<file path="src/rtl/lfsr_pair_pkg.sv">
// Shared types and constants for the LFSR operand-pair generator.
// Holds the FSM state enum, LFSR geometry, feedback taps and the default seed.
package lfsr_pair_pkg;

    typedef enum logic [1:0] {
        IDLE = 2'd0,
        RUN  = 2'd1,
        DONE = 2'd2
    } state_t;

    localparam int LFSR_W = 16;

    localparam int TAP_A = 15;
    localparam int TAP_B = 13;
    localparam int TAP_C = 12;
    localparam int TAP_D = 10;

    localparam logic [LFSR_W-1:0] SEED_DEFAULT = 16'hACE1;

    // Condition flagged alongside each pair when the condition output is built.
    function automatic logic cond_match(input logic [7:0] a, input logic [7:0] b);
        return ((a[3] == b[3]) && (a[2] != b[2])) || (a == 8'h00);
    endfunction

endpackage

</file>
<file path="src/rtl/lfsr16_step.sv">
// Combinational single step of the 16-bit Fibonacci LFSR (taps 15,13,12,10).
module lfsr16_step
    import lfsr_pair_pkg::*;
(
    input  logic [LFSR_W-1:0] s,
    output logic [LFSR_W-1:0] next
);

    logic fb;

    assign fb      = s[TAP_A] ^ s[TAP_B] ^ s[TAP_C] ^ s[TAP_D];
    assign next[0] = fb;

    generate
        for (genvar gi = 0; gi < LFSR_W - 1; gi++) begin : g_shift
            assign next[gi+1] = s[gi];
        end
    endgenerate

endmodule

</file>
<file path="src/rtl/lfsr_pair_gen.sv">
// Bounded stream of pseudo-random operand pairs over valid/ready.
// Optional condition flag and counter are built when LFSR_PAIR_GEN_COND_EN is defined.
module lfsr_pair_gen #(
    parameter int          WIDTH        = 8,
    parameter int          NUM_VEC      = 9,
    parameter logic [15:0] SEED_DEFAULT = lfsr_pair_pkg::SEED_DEFAULT
) (
    input  logic             clk,
    input  logic             rst,
    input  logic             start,
    input  logic             seed_load,
    input  logic [15:0]      seed,
    output logic [WIDTH-1:0] a_out,
    output logic [WIDTH-1:0] b_out,
    output logic             out_valid,
    input  logic             out_ready,
    output logic             busy,
    output logic             done,
    output logic [15:0]      vec_count
`ifdef LFSR_PAIR_GEN_COND_EN
    ,
    output logic             cond_out,
    output logic [15:0]      cond_count
`endif
);

    import lfsr_pair_pkg::*;

    localparam logic [15:0] LAST_IDX = 16'(NUM_VEC - 1);

    state_t            state_reg, state_next;
    logic [LFSR_W-1:0] lfsr_reg, lfsr_next, lfsr_step;
    logic [15:0]       vec_count_reg, vec_count_next;
    logic              out_valid_reg, out_valid_next;
    logic              busy_reg, busy_next;
    logic              done_reg, done_next;
    logic              xfer;

    lfsr16_step u_step (
        .s    (lfsr_reg),
        .next (lfsr_step)
    );

    assign xfer = out_valid_reg && out_ready;

    always_comb begin
        state_next     = state_reg;
        lfsr_next      = lfsr_reg;
        vec_count_next = vec_count_reg;
        out_valid_next = 1'b0;
        busy_next      = 1'b0;
        done_next      = 1'b0;
        case (state_reg)
            IDLE: begin
                // Seed is applied before start so a same-cycle start runs from it.
                if (seed_load)
                    lfsr_next = (seed == 16'h0000) ? SEED_DEFAULT : seed;
                if (start) begin
                    state_next     = RUN;
                    vec_count_next = 16'h0000;
                    out_valid_next = 1'b1;
                    busy_next      = 1'b1;
                end
            end
            RUN: begin
                out_valid_next = 1'b1;
                busy_next      = 1'b1;
                if (xfer) begin
                    lfsr_next      = lfsr_step;
                    vec_count_next = vec_count_reg + 16'd1;
                    if (vec_count_reg == LAST_IDX) begin
                        state_next     = DONE;
                        out_valid_next = 1'b0;
                        busy_next      = 1'b0;
                        done_next      = 1'b1;
                    end
                end
            end
            DONE: begin
                state_next = IDLE;
            end
            default: begin
                state_next = IDLE;
            end
        endcase
    end

    always_ff @(posedge clk) begin
        if (rst) begin
            state_reg     <= IDLE;
            lfsr_reg      <= SEED_DEFAULT;
            vec_count_reg <= 16'h0000;
            out_valid_reg <= 1'b0;
            busy_reg      <= 1'b0;
            done_reg      <= 1'b0;
        end else begin
            state_reg     <= state_next;
            lfsr_reg      <= lfsr_next;
            vec_count_reg <= vec_count_next;
            out_valid_reg <= out_valid_next;
            busy_reg      <= busy_next;
            done_reg      <= done_next;
        end
    end

    assign a_out     = lfsr_reg[LFSR_W-1 -: WIDTH];
    assign b_out     = lfsr_reg[WIDTH-1:0];
    assign out_valid = out_valid_reg;
    assign busy      = busy_reg;
    assign done      = done_reg;
    assign vec_count = vec_count_reg;

`ifdef LFSR_PAIR_GEN_COND_EN
    logic [15:0] cond_count_reg, cond_count_next;
    logic        cond_now;

    assign cond_now = cond_match(lfsr_reg[15:8], lfsr_reg[7:0]);

    always_comb begin
        cond_count_next = cond_count_reg;
        if (state_reg == IDLE && start)
            cond_count_next = 16'h0000;
        else if (xfer && cond_now)
            cond_count_next = cond_count_reg + 16'd1;
    end

    always_ff @(posedge clk) begin
        if (rst)
            cond_count_reg <= 16'h0000;
        else
            cond_count_reg <= cond_count_next;
    end

    assign cond_out   = out_valid_reg && cond_now;
    assign cond_count = cond_count_reg;
`else
    // Plain pair stream only: no condition tracking in this build.
`endif

endmodule

</file>
<file path="config.mk">
export PLATFORM = asap7
export DESIGN_NAME = lfsr_pair_gen
export DESIGN_NICKNAME = d
export VERILOG_FILES = /design/src/rtl/lfsr_pair_pkg.sv /design/src/rtl/lfsr16_step.sv /design/src/rtl/lfsr_pair_gen.sv
export SDC_FILE = /design/constraint.sdc
export NUM_CORES = 1
export LEC_CHECK = 0
export ABC_AREA = 1
export BUFFER_PORTS_ARGS = -buffer_cell BUFx3_ASAP7_75t_R
export CORE_UTILIZATION = 30
export CORNER = TC
export DETAILED_ROUTE_END_ITERATION = 6
export PLACE_DENSITY = 0.47
export SETUP_SLACK_MARGIN = 40.0
export SLEW_MARGIN = 15
export SYNTH_ARGS = -nofsm -noshare
export SYNTH_HDL_FRONTEND = slang
export SYNTH_SLANG_ARGS = --single-unit
</file>
<file path="constraint.sdc">
# times in ps, capacitances in fF
create_clock -name clk -period 340 [get_ports clk]
set_input_delay 51 -clock clk [delete_from_list [all_inputs] [get_ports clk]]
set_output_delay 51 -clock clk [all_outputs]
set_load 1 [all_outputs]
</file>
==> reports/metrics.yaml, run 1 <==
placement:
  dp_hpwl_um: 521
  routabilityCongestion: 0.536
  portBuffers: 55
route:
  drt-total-wl_um: 649
  wire_per_inst_um: 1.67
  dr.pass1.iters: 2
  vias_per_cell: 5.89
  ant_nets: 0
  num_vias: 2291
  drt_iter0_markers: 23
  drc: 0
timing:
  tightestPinTransition_ps: 76.1
  hold_viol: 0
  rsz0062_at_grt: "no"
  finalSetupViolations: 0
  min_period_over_period_pct: 83.9
  slew_viol_final: 0
  timing.setup.tns_ps: 0
  fin_worst_skew_ps: 6.39
  period_needed_ps: 285
  relSlewSlack_pct: 76.2
  max_freq_mhz: 3500
status:
  status: "completed"
global_route:
  grt_pass1_vias: 2202
  grt-ovfl-total: 0
  grt_start_max_net_pins: 25
  grt_pass1_wl_um: 1050
  grtUsageTotal_pct: 5.57
synthesis:
  synth-seq-area-share_pct: 34.7
  synth.area.top_cells: "DFFHQNx1, INVx1, AO21x1"
  syn-num-nets: 280
  synthCells: 259
  synth.distinct_cells: 27
  synth_top_area_share_pct: 34.7
  synth_adder_area_share_pct: 0
  synthesis.yosys.warnings: 1
  ys_ff_latch: 36
  ys_top_cells_by_count: "INVx1, DFFHQNx1, AO21x1"
  synth-simple-area-share_pct: 28.4
  synth_comb_area_leader: "simple AND/OR/NAND/NOR gates"
  yosysTopAreaCell: "DFFHQNx1"
  synth_area_per_cell_um2: 0.117
  synth_area_um2: 30.2
  synthArstFlopShare_pct: 0
  synth-compound-area-share_pct: 25.6
  synth_ff_type: "DFFHQNx1"
  synth_xor_area_share_pct: 1.06
  yosysMostFrequentCell: "INVx1"
cts:
  post_cts.repair.setup_buffers: 0
  tritoncts: "done"
  root_buffer: "BUFx2"
  clkSinkCount: 36
  clk_latency_ps: 54
  hold_buffers: 0
  cts_resized: 0
  numCtsBuffers: 5
  clockBufferDepth: 2
  h-tree-depth: 2
  clk_pin_slew_ps: 37
die:
  num_rows: 36
  die_area_um2: 145
  die_h_um: 12.0
  initial_core_util_pct: 31.1
  die_x_um: 12.0
  core-area_um2: 97.1
  floorplan.io_pins: 56
worst_setup_path:
  r2r_start: "state_reg[0]"
  regToRegSetupSlack_ps: 55
  end_kind: "flop"
  crit_start: "state_reg[0]"
  worstPathMaxFanout: 17
  critPathArrivalTime_ps: 324
  crit_path_start_kind: "flop"
  critical_path_class: "reg -> reg"
  cp_data_required_time_ps: 379
cells_and_area:
  area_growth_pct: 24.0
  n_antenna_cell: 0
  post-route-util_pct: 38.6
  nets: 337
  fillers: 549
  register_area_um2: 10.5
  multi_input_area_um2: 16.6
  drive_above_1_share_pct: 35.3
power:
  p_leak_nw: 32.7
  p_per_area_nw_per_um2: 8020
  ir_worst_vdd_v: 0.00242
job:
  drv_cap: 0
worst_hold_path:
  hp-start: "rst"
  min_path_type: "in -> reg"
==> final timing paths <==
kind | endpoint | cells past startpoint
setup / recovery | lfsr_reg[11] | 7
hold / removal | state_reg[0] | 2
setup reg to reg | lfsr_reg[11] | 7
hold reg to reg | vec_count[10] | 1
==> kinds of logic after synthesis <==
group,Yosys count
DFF,36
and+or+nand+nor,84
buffers and inverters,63
AOI/OAI and AO/OA,74
xor gates and xnor gates,2
==> layout make-up <==
type / count / share of cell area [%]
sequential: 36 / 28.0
clock buffer: 7 / 1.71
clock inverter: 1 / 0.194
timing repair buffer: 58 / 13.5
tap: 72 / 5.60
multi-input combinational: 160 / 44.4
inverter: 55 / 6.57
==> cell usage in the layout, fill, tap and decap left out, drive strengths merged <==
| cell type | instances |
|---|---|
| AND2 | 7 |
| AND3 | 16 |
| AO21 | 24 |
| AOI21 | 12 |
| AOI211 | 1 |
| BUF | 65 |
| DFFHQN | 36 |
| INV | 56 |
| NAND2 | 20 |
| NAND3 | 4 |
| NOR2 | 26 |
| OA21 | 18 |
| OA211 | 4 |
| OAI21 | 15 |
| OR2 | 1 |
| OR3 | 1 |
| OR4 | 8 |
| OR5 | 1 |
| XOR2 | 2 |
==> power by group <==
part,switching [mW],internal (mW)
clock,0.0431,0.0314
sequential,0.00839,0.136
combinational,0.0413,0.0407
total,0.0927,0.208
==> critical path, stage by stage, from the launching register on <==
cell      delay (ps)
DFFHQNx1          81
INVx2             17
NAND2x2           20
NOR2x2            24
NOR2x2            37
INVx3             39
OA21x2            35
OAI21x1            8
==> per-layer routing <==
| metal | wire length, um | vias up | global-route usage [%] | part of all wire (%) |
|---|---|---|---|---|
| M4 | 44 | 36 | 2.47 | 6.8 |
| M2 | 297 | 1219 | 13.4 | 46 |
| M1 | - | 944 | - | - |
| M7 | 0 | - | 0 | 0 |
| M6 | 0 | 0 | 0 | 0 |
| M5 | 27 | 0 | 1.85 | 4.2 |
| M3 | 280 | 92 | 9.68 | 43 |
==> per-stage QoR <==
step	worst slack, ps	hold WS, ps	instances	total power [mW]	area, um2
2_1_floorplan	74.7	54.3	259	0.208	30.2
5_1_grt	43.6	11.4	389	0.311	37.5
3_3_place_gp	67.2	59.2	381	0.233	36.8
4_1_cts	56.7	11.4	389	0.304	37.5
3_5_place_dp	62.0	58.3	381	0.233	36.8
6_report	54.7	12.7	389	0.301	37.5
No activity file was read; power rests on OpenSTA's default activity.
==> run 2: changes to the inputs <==
--- a/config.mk
+++ b/config.mk
@@ -10,7 +10,7 @@
 export CORE_UTILIZATION = 30
 export CORNER = TC
 export DETAILED_ROUTE_END_ITERATION = 6
-export PLACE_DENSITY = 0.47
+export PLACE_DENSITY = 0.49
 export SETUP_SLACK_MARGIN = 40.0
 export SLEW_MARGIN = 15
 export SYNTH_ARGS = -nofsm -noshare
==> constraint.sdc (replaced) <==
# times in ps, capacitances in fF
create_clock -name clk -period 260 [get_ports clk]
set_input_delay 39 -clock clk [delete_from_list [all_inputs] [get_ports clk]]
set_output_delay 39 -clock clk [all_outputs]
set_load 1 [all_outputs]
==> reports/metrics.yaml, run 2 (same netlist as run 1, synthesis figures left out) <==
worst_hold_path:
  whs_path_depth: 2  # unchanged
  min_path_type: "in -> reg"
  hp-start: "rst"
  min_to: "busy"
job:
  drv_cap: 0  # unchanged
global_route:
  grt_start_max_net_pins: 17  # -32%
  grt-ovfl-total: 0  # unchanged
  grt_pass1_wl_um: 1090  # +3.5%
  grtUsageTotal_pct: 5.76  # +0.19 points
  grt_pass1_vias: 2352  # +6.8%
worst_setup_path:
  worstPathMaxFanout: 7  # -10
  r2r_start: "state_reg[0]"
  regToRegSetupSlack_ps: 26  # -28 ps
  critical_path_class: "reg -> reg"
  r2r-end: "lfsr_reg[6]"
  end_kind: "flop"
  cp_data_required_time_ps: 300  # -79 ps
  reg2regPathDepth: 7  # unchanged
  crit_path_start_kind: "flop"
  critPathArrivalTime_ps: 273  # -51 ps
route:
  drc: 0  # unchanged
  ant_nets: 0  # unchanged
  wire_per_inst_um: 1.58  # -5.4%
  vias_per_cell: 5.70  # -3.2%
  num_vias: 2424  # +5.8%
  drt-total-wl_um: 671  # +3.4%
  drt_iter0_markers: 31  # +35%
  dr.pass1.iters: 3  # +1
die:
  core-area_um2: 97.1  # unchanged
  num_rows: 36  # unchanged
  die_x_um: 12.0  # unchanged
  floorplan.io_pins: 56  # unchanged
  die_area_um2: 145  # unchanged
  initial_core_util_pct: 31.1  # unchanged
  die_h_um: 12.0  # unchanged
cells_and_area:
  layout_common_cells: "BUFx3, INVx1, DFFHQNx1, AO21x1, NOR2x1"
  n_antenna_cell: 0  # unchanged
  fillers: 563  # +2.6%
  drive_above_1_share_pct: 44.5  # +9.1 points
  nets: 374  # +11%
  area_growth_pct: 36.8
  instances_no_fill: 425  # +9.3%
  post-route-util_pct: 42.6  # +4.0 points
  layout_commonest_cell: "BUFx3"
timing:
  min_period_over_period_pct: 89.9  # +5.9 points
  relSlewSlack_pct: 80.9  # +4.7 points
  tightestPinTransition_ps: 61.1  # -15.0 ps
  finalSetupViolations: 0  # unchanged
  rsz0062_at_grt: "yes"
  slew_viol_final: 0  # unchanged
  fin_worst_skew_ps: 4.48  # -1.91 ps
  timing.setup.tns_ps: 0  # unchanged
  hold_viol: 0  # unchanged
  period_needed_ps: 234  # -51.7 ps
  max_freq_mhz: 4280  # +22%
cts:
  hold_buffers: 0  # unchanged
  clk_pin_slew_ps: 33  # -5 ps
  root_buffer: "BUFx2"
  clkSinkCount: 36  # unchanged
  h-tree-depth: 2  # unchanged
  tritoncts: "done"
  clk_latency_ps: 53  # about the same
  clockBufferDepth: 2  # unchanged
  numCtsBuffers: 5  # unchanged
power:
  p_leak_nw: 39.6  # +21%
  ir_worst_vdd_v: 0.00283  # +17%
  p_per_area_nw_per_um2: 9780  # +22%
  total_power_uw: 405  # +35%
status:
  status: "completed"
placement:
  routabilityCongestion: 0.524  # -2.3%
  dp_cells: 391  # +2.6%
  dp_hpwl_um: 523  # +0.40%
  portBuffers: 55  # unchanged
[run 2: worst max path at each step]
stage,startpoint,end
6_report,state_reg[0],lfsr_reg[6]
3_3_place_gp,busy,lfsr_reg[13]
2_1_floorplan,state_reg[0],vec_count[11]
4_1_cts,state_reg[0],vec_count[11]
3_5_place_dp,busy,lfsr_reg[13]
5_1_grt,vec_count[0],vec_count[11]
[run 2: metal layers]
| layer | routed length [um] | track usage, % | part of all wire [%] | vias to the layer above |
|---|---|---|---|---|
| M2 | 291 | 13.3 | 43 | 1266 |
| M4 | 47 | 2.39 | 7.0 | 38 |
| M1 | - | - | - | 1018 |
| M7 | 0 | 0 | 0 | - |
| M3 | 300 | 10.6 | 45 | 102 |
| M6 | 0 | 0 | 0 | 0 |
| M5 | 31 | 2.02 | 4.6 | 0 |
[run 2: layout make-up]
cell class / count / area [um2] / area share, %
multi-input cells: 160 / 16.9 / 40.8
flip-flops and latches: 36 / 10.5 / 25.4
repair buffers: 95 / 8.69 / 21.0
inverters: 55 / 2.60 / 6.28
well taps: 72 / 2.10 / 5.08
clock buffers: 7 / 0.598 / 1.45
[run 2: timing repair]
item,4_1_cts,5_1_grt
endpoints found under the setup margin,33,35
pin swaps,14,10
resized for setup,10,7
setup buffers,13,13
cloned,0,1
[run 2: power by group]
| part | switching [mW] | internal [mW] | total (mW) | leakage, nW |
|---|---|---|---|---|
| combinational | 0.0607 | 0.0690 | 0.130 | 31.0 |
| sequential | 0.00951 | 0.178 | 0.187 | 8.00 |
| clock | 0.0538 | 0.0336 | 0.0875 | 0.614 |
[run 2: stage by stage]
step	worst slack, ps	instance area, um2	hold slack, ps
finish	26.4	41.3	4.28
floorplan	-3.48	30.4	54.3
detailed placement	-0.669	37.7	56.6
global route	17.5	41.3	0.808
global placement	3.80	37.7	56.6
CTS	23.1	39.9	2.05
[run 2: critical path: stages, from the launching register on]
cell,delay [ps]
DFFHQNx1,62
BUFx3,26
BUFx3,20
AND3x4,28
NOR2x2,19
BUFx6f,27
AO21x1,25
OAI21x1,13
==> run 3: changes to the inputs <==
--- a/config.mk
+++ b/config.mk
@@ -11,8 +11,9 @@
 export CORNER = TC
 export DETAILED_ROUTE_END_ITERATION = 6
 export PLACE_DENSITY = 0.49
+export REMOVE_ABC_BUFFERS = 1
 export SETUP_SLACK_MARGIN = 40.0
-export SLEW_MARGIN = 15
+export SLEW_MARGIN = 5
 export SYNTH_ARGS = -nofsm -noshare
 export SYNTH_HDL_FRONTEND = slang
 export SYNTH_SLANG_ARGS = --single-unit
==> reports/metrics.yaml, run 3 (same netlist as run 1, synthesis figures left out) <==
status:
  status: "completed"
global_route:
  grtUsageTotal_pct: 5.83  # +0.073 points
  grt_start_max_net_pins: 25  # +8
  grt_pass1_wl_um: 1100  # +1.1%
  grt_pass1_vias: 2381  # +1.2%
  grt-ovfl-total: 0  # unchanged
worst_setup_path:
  critPathMaxStageDelay_ps: 81  # +19 ps
  crit_family: "simple AND/OR/NAND/NOR gates"
  path_common_cell: "NOR2x2"
  cp_data_required_time_ps: 303  # +3 ps
  critical_path_class: "reg -> reg"
  cpMaxStageDelayCell: "DFFHQNx2"
  cp_num_buf_inv: 0  # -3
  worstPathCellList: "NAND2x2, NOR2x2, NOR2x2, NOR2x2, NAND2x2, OR2x2, AND3x4"
  worstPathMaxFanout: 4  # -3
  critPathArrivalTime_ps: 282  # +9 ps
  crit_path_start_kind: "flop"
  end_kind: "flop"
placement:
  portBuffers: 55  # unchanged
  routabilityCongestion: 0.510  # -2.7%
  dp_hpwl_um: 510  # -2.4%
  place_ws_ps: 12.7  # +13.4 ps
  dp_cells: 392  # +0.26%
cts:
  h-tree-depth: 2  # unchanged
  clockBufferDepth: 2  # unchanged
  clkSinkCount: 36  # unchanged
  clk_latency_ps: 53  # about the same
  clk_pin_slew_ps: 35  # +2 ps
  tritoncts: "done"
  numCtsBuffers: 5  # unchanged
  root_buffer: "BUFx2"
power:
  power_frac_comb_pct: 32.5  # +0.4 points
  p_clk_share_pct: 21.7  # about the same
  p_leak_nw: 39.6  # about the same
  p_per_area_nw_per_um2: 9850  # +0.68%
  p_sw_uw: 126  # +1.9%
  swShare_pct: 30.9  # +0.20 points
  internal_power_uw: 283  # +0.91%
  ir_worst_vdd_v: 0.00276  # -2.6%
  pwr-share-seq_pct: 45.7  # -0.6 points
  total_power_uw: 409  # +1.2%
timing:
  relSlewSlack_pct: 80.4  # -0.55 points
  rsz0062_at_grt: "yes"
  fin_ws_ps: 20.8  # -5.57 ps
  fin_worst_skew_ps: 4.76  # +0.287 ps
  finalSetupViolations: 0  # unchanged
  hold_viol: 0  # unchanged
  period_needed_ps: 239  # +5.57 ps
  max_freq_mhz: 4180  # -2.3%
  tightestPinTransition_ps: 62.8  # +1.77 ps
  min_period_over_period_pct: 92.0  # +2.1 points
  slew_viol_final: 0  # unchanged
die:
  die_h_um: 12.0  # unchanged
  floorplan.io_pins: 56  # unchanged
  die_x_um: 12.0  # unchanged
  core-area_um2: 97.1  # unchanged
  num_rows: 36  # unchanged
  die_area_um2: 145  # unchanged
  initial_core_util_pct: 31.1  # unchanged
cells_and_area:
  nets: 370  # -1.1%
  layout_commonest_cell: "BUFx3"
  multi_input_area_um2: 17.1  # +1.1%
  area_growth_pct: 37.5
  drive_above_1_share_pct: 44.0  # -0.48 points
  layout_common_cells: "BUFx3, INVx1, DFFHQNx1, AO21x1, NOR2x1"
  fillers: 551  # -2.1%
  register_area_um2: 10.5  # +0.14%
  instances_no_fill: 422  # -0.71%
  n_antenna_cell: 0  # unchanged
route:
  ant_nets: 0  # unchanged
  drc: 0  # unchanged
  wire_per_inst_um: 1.60  # +1.2%
  drt_iter0_markers: 40  # +29%
  drt-total-wl_um: 674  # +0.45%
  num_vias: 2395  # -1.2%
  dr.pass1.iters: 2  # -1
  vias_per_cell: 5.68  # -0.49%
job:
  drv_cap: 0  # unchanged
worst_hold_path:
  min_path_type: "in -> reg"
-- run 3: final timing paths --
check,startpoint,end,slack [ps],cells after the start
max reg2reg,state_reg[1],vec_count[9],21,7
max,state_reg[1],vec_count[9],21,7
min reg2reg,vec_count[10],vec_count[10],58,1
min,rst,state_reg[0],5,2
-- run 3: power groups by stage --
stage / clock network, mW / registers [mW] / logic (mW)
3_3_place_gp: 0 / 0.195 / 0.114
5_1_grt: 0.0969 / 0.188 / 0.140
3_5_place_dp: 0 / 0.195 / 0.114
2_1_floorplan: 0 / 0.194 / 0.0737
6_report: 0.0891 / 0.187 / 0.133
4_1_cts: 0.0912 / 0.187 / 0.129
-- run 3: area by class of cell --
type / instances / area share, %
Inverter: 55 / 6.24
Multi-Input combinational cell: 160 / 41.0
Timing Repair Buffer: 90 / 20.7
Timing Repair inverter: 1 / 0.175
Sequential cell: 36 / 25.3
Tap cell: 72 / 5.05
Clock buffer: 8 / 1.51
-- run 3: stage by stage --
stage	instance area (um2)	utilization [%]	hold slack, ps	setup TNS, ps
floorplan	29.6	-	35.6	-877
global placement	37.7	38.9	60.9	0
detailed placement	37.7	38.9	60.0	0
CTS	40.9	42.1	4.10	0
global route	41.6	42.8	3.39	0
finish	41.6	42.8	5.30	0
-- run 3: metal layers --
| layer | GRT usage [%] | wire length [um] | vias to the layer above |
|---|---|---|---|
| M1 | - | - | 1010 |
| M2 | 12.9 | 288 | 1252 |
| M3 | 11.3 | 313 | 103 |
| M4 | 2.44 | 49 | 30 |
| M5 | 1.74 | 22 | 0 |
| M6 | 0 | 0 | 0 |
| M7 | 0 | 0 | - |
-- run 3: what timing repair did --
action / 4_1_cts / 5_1_grt
pin swaps: 15 / 8
setup buffers: 19 / 1
cloned: 1 / 1
gates resized for setup: 19 / 15
setup endpoints to repair: 34 / 38
hold buffers: 0 / 0
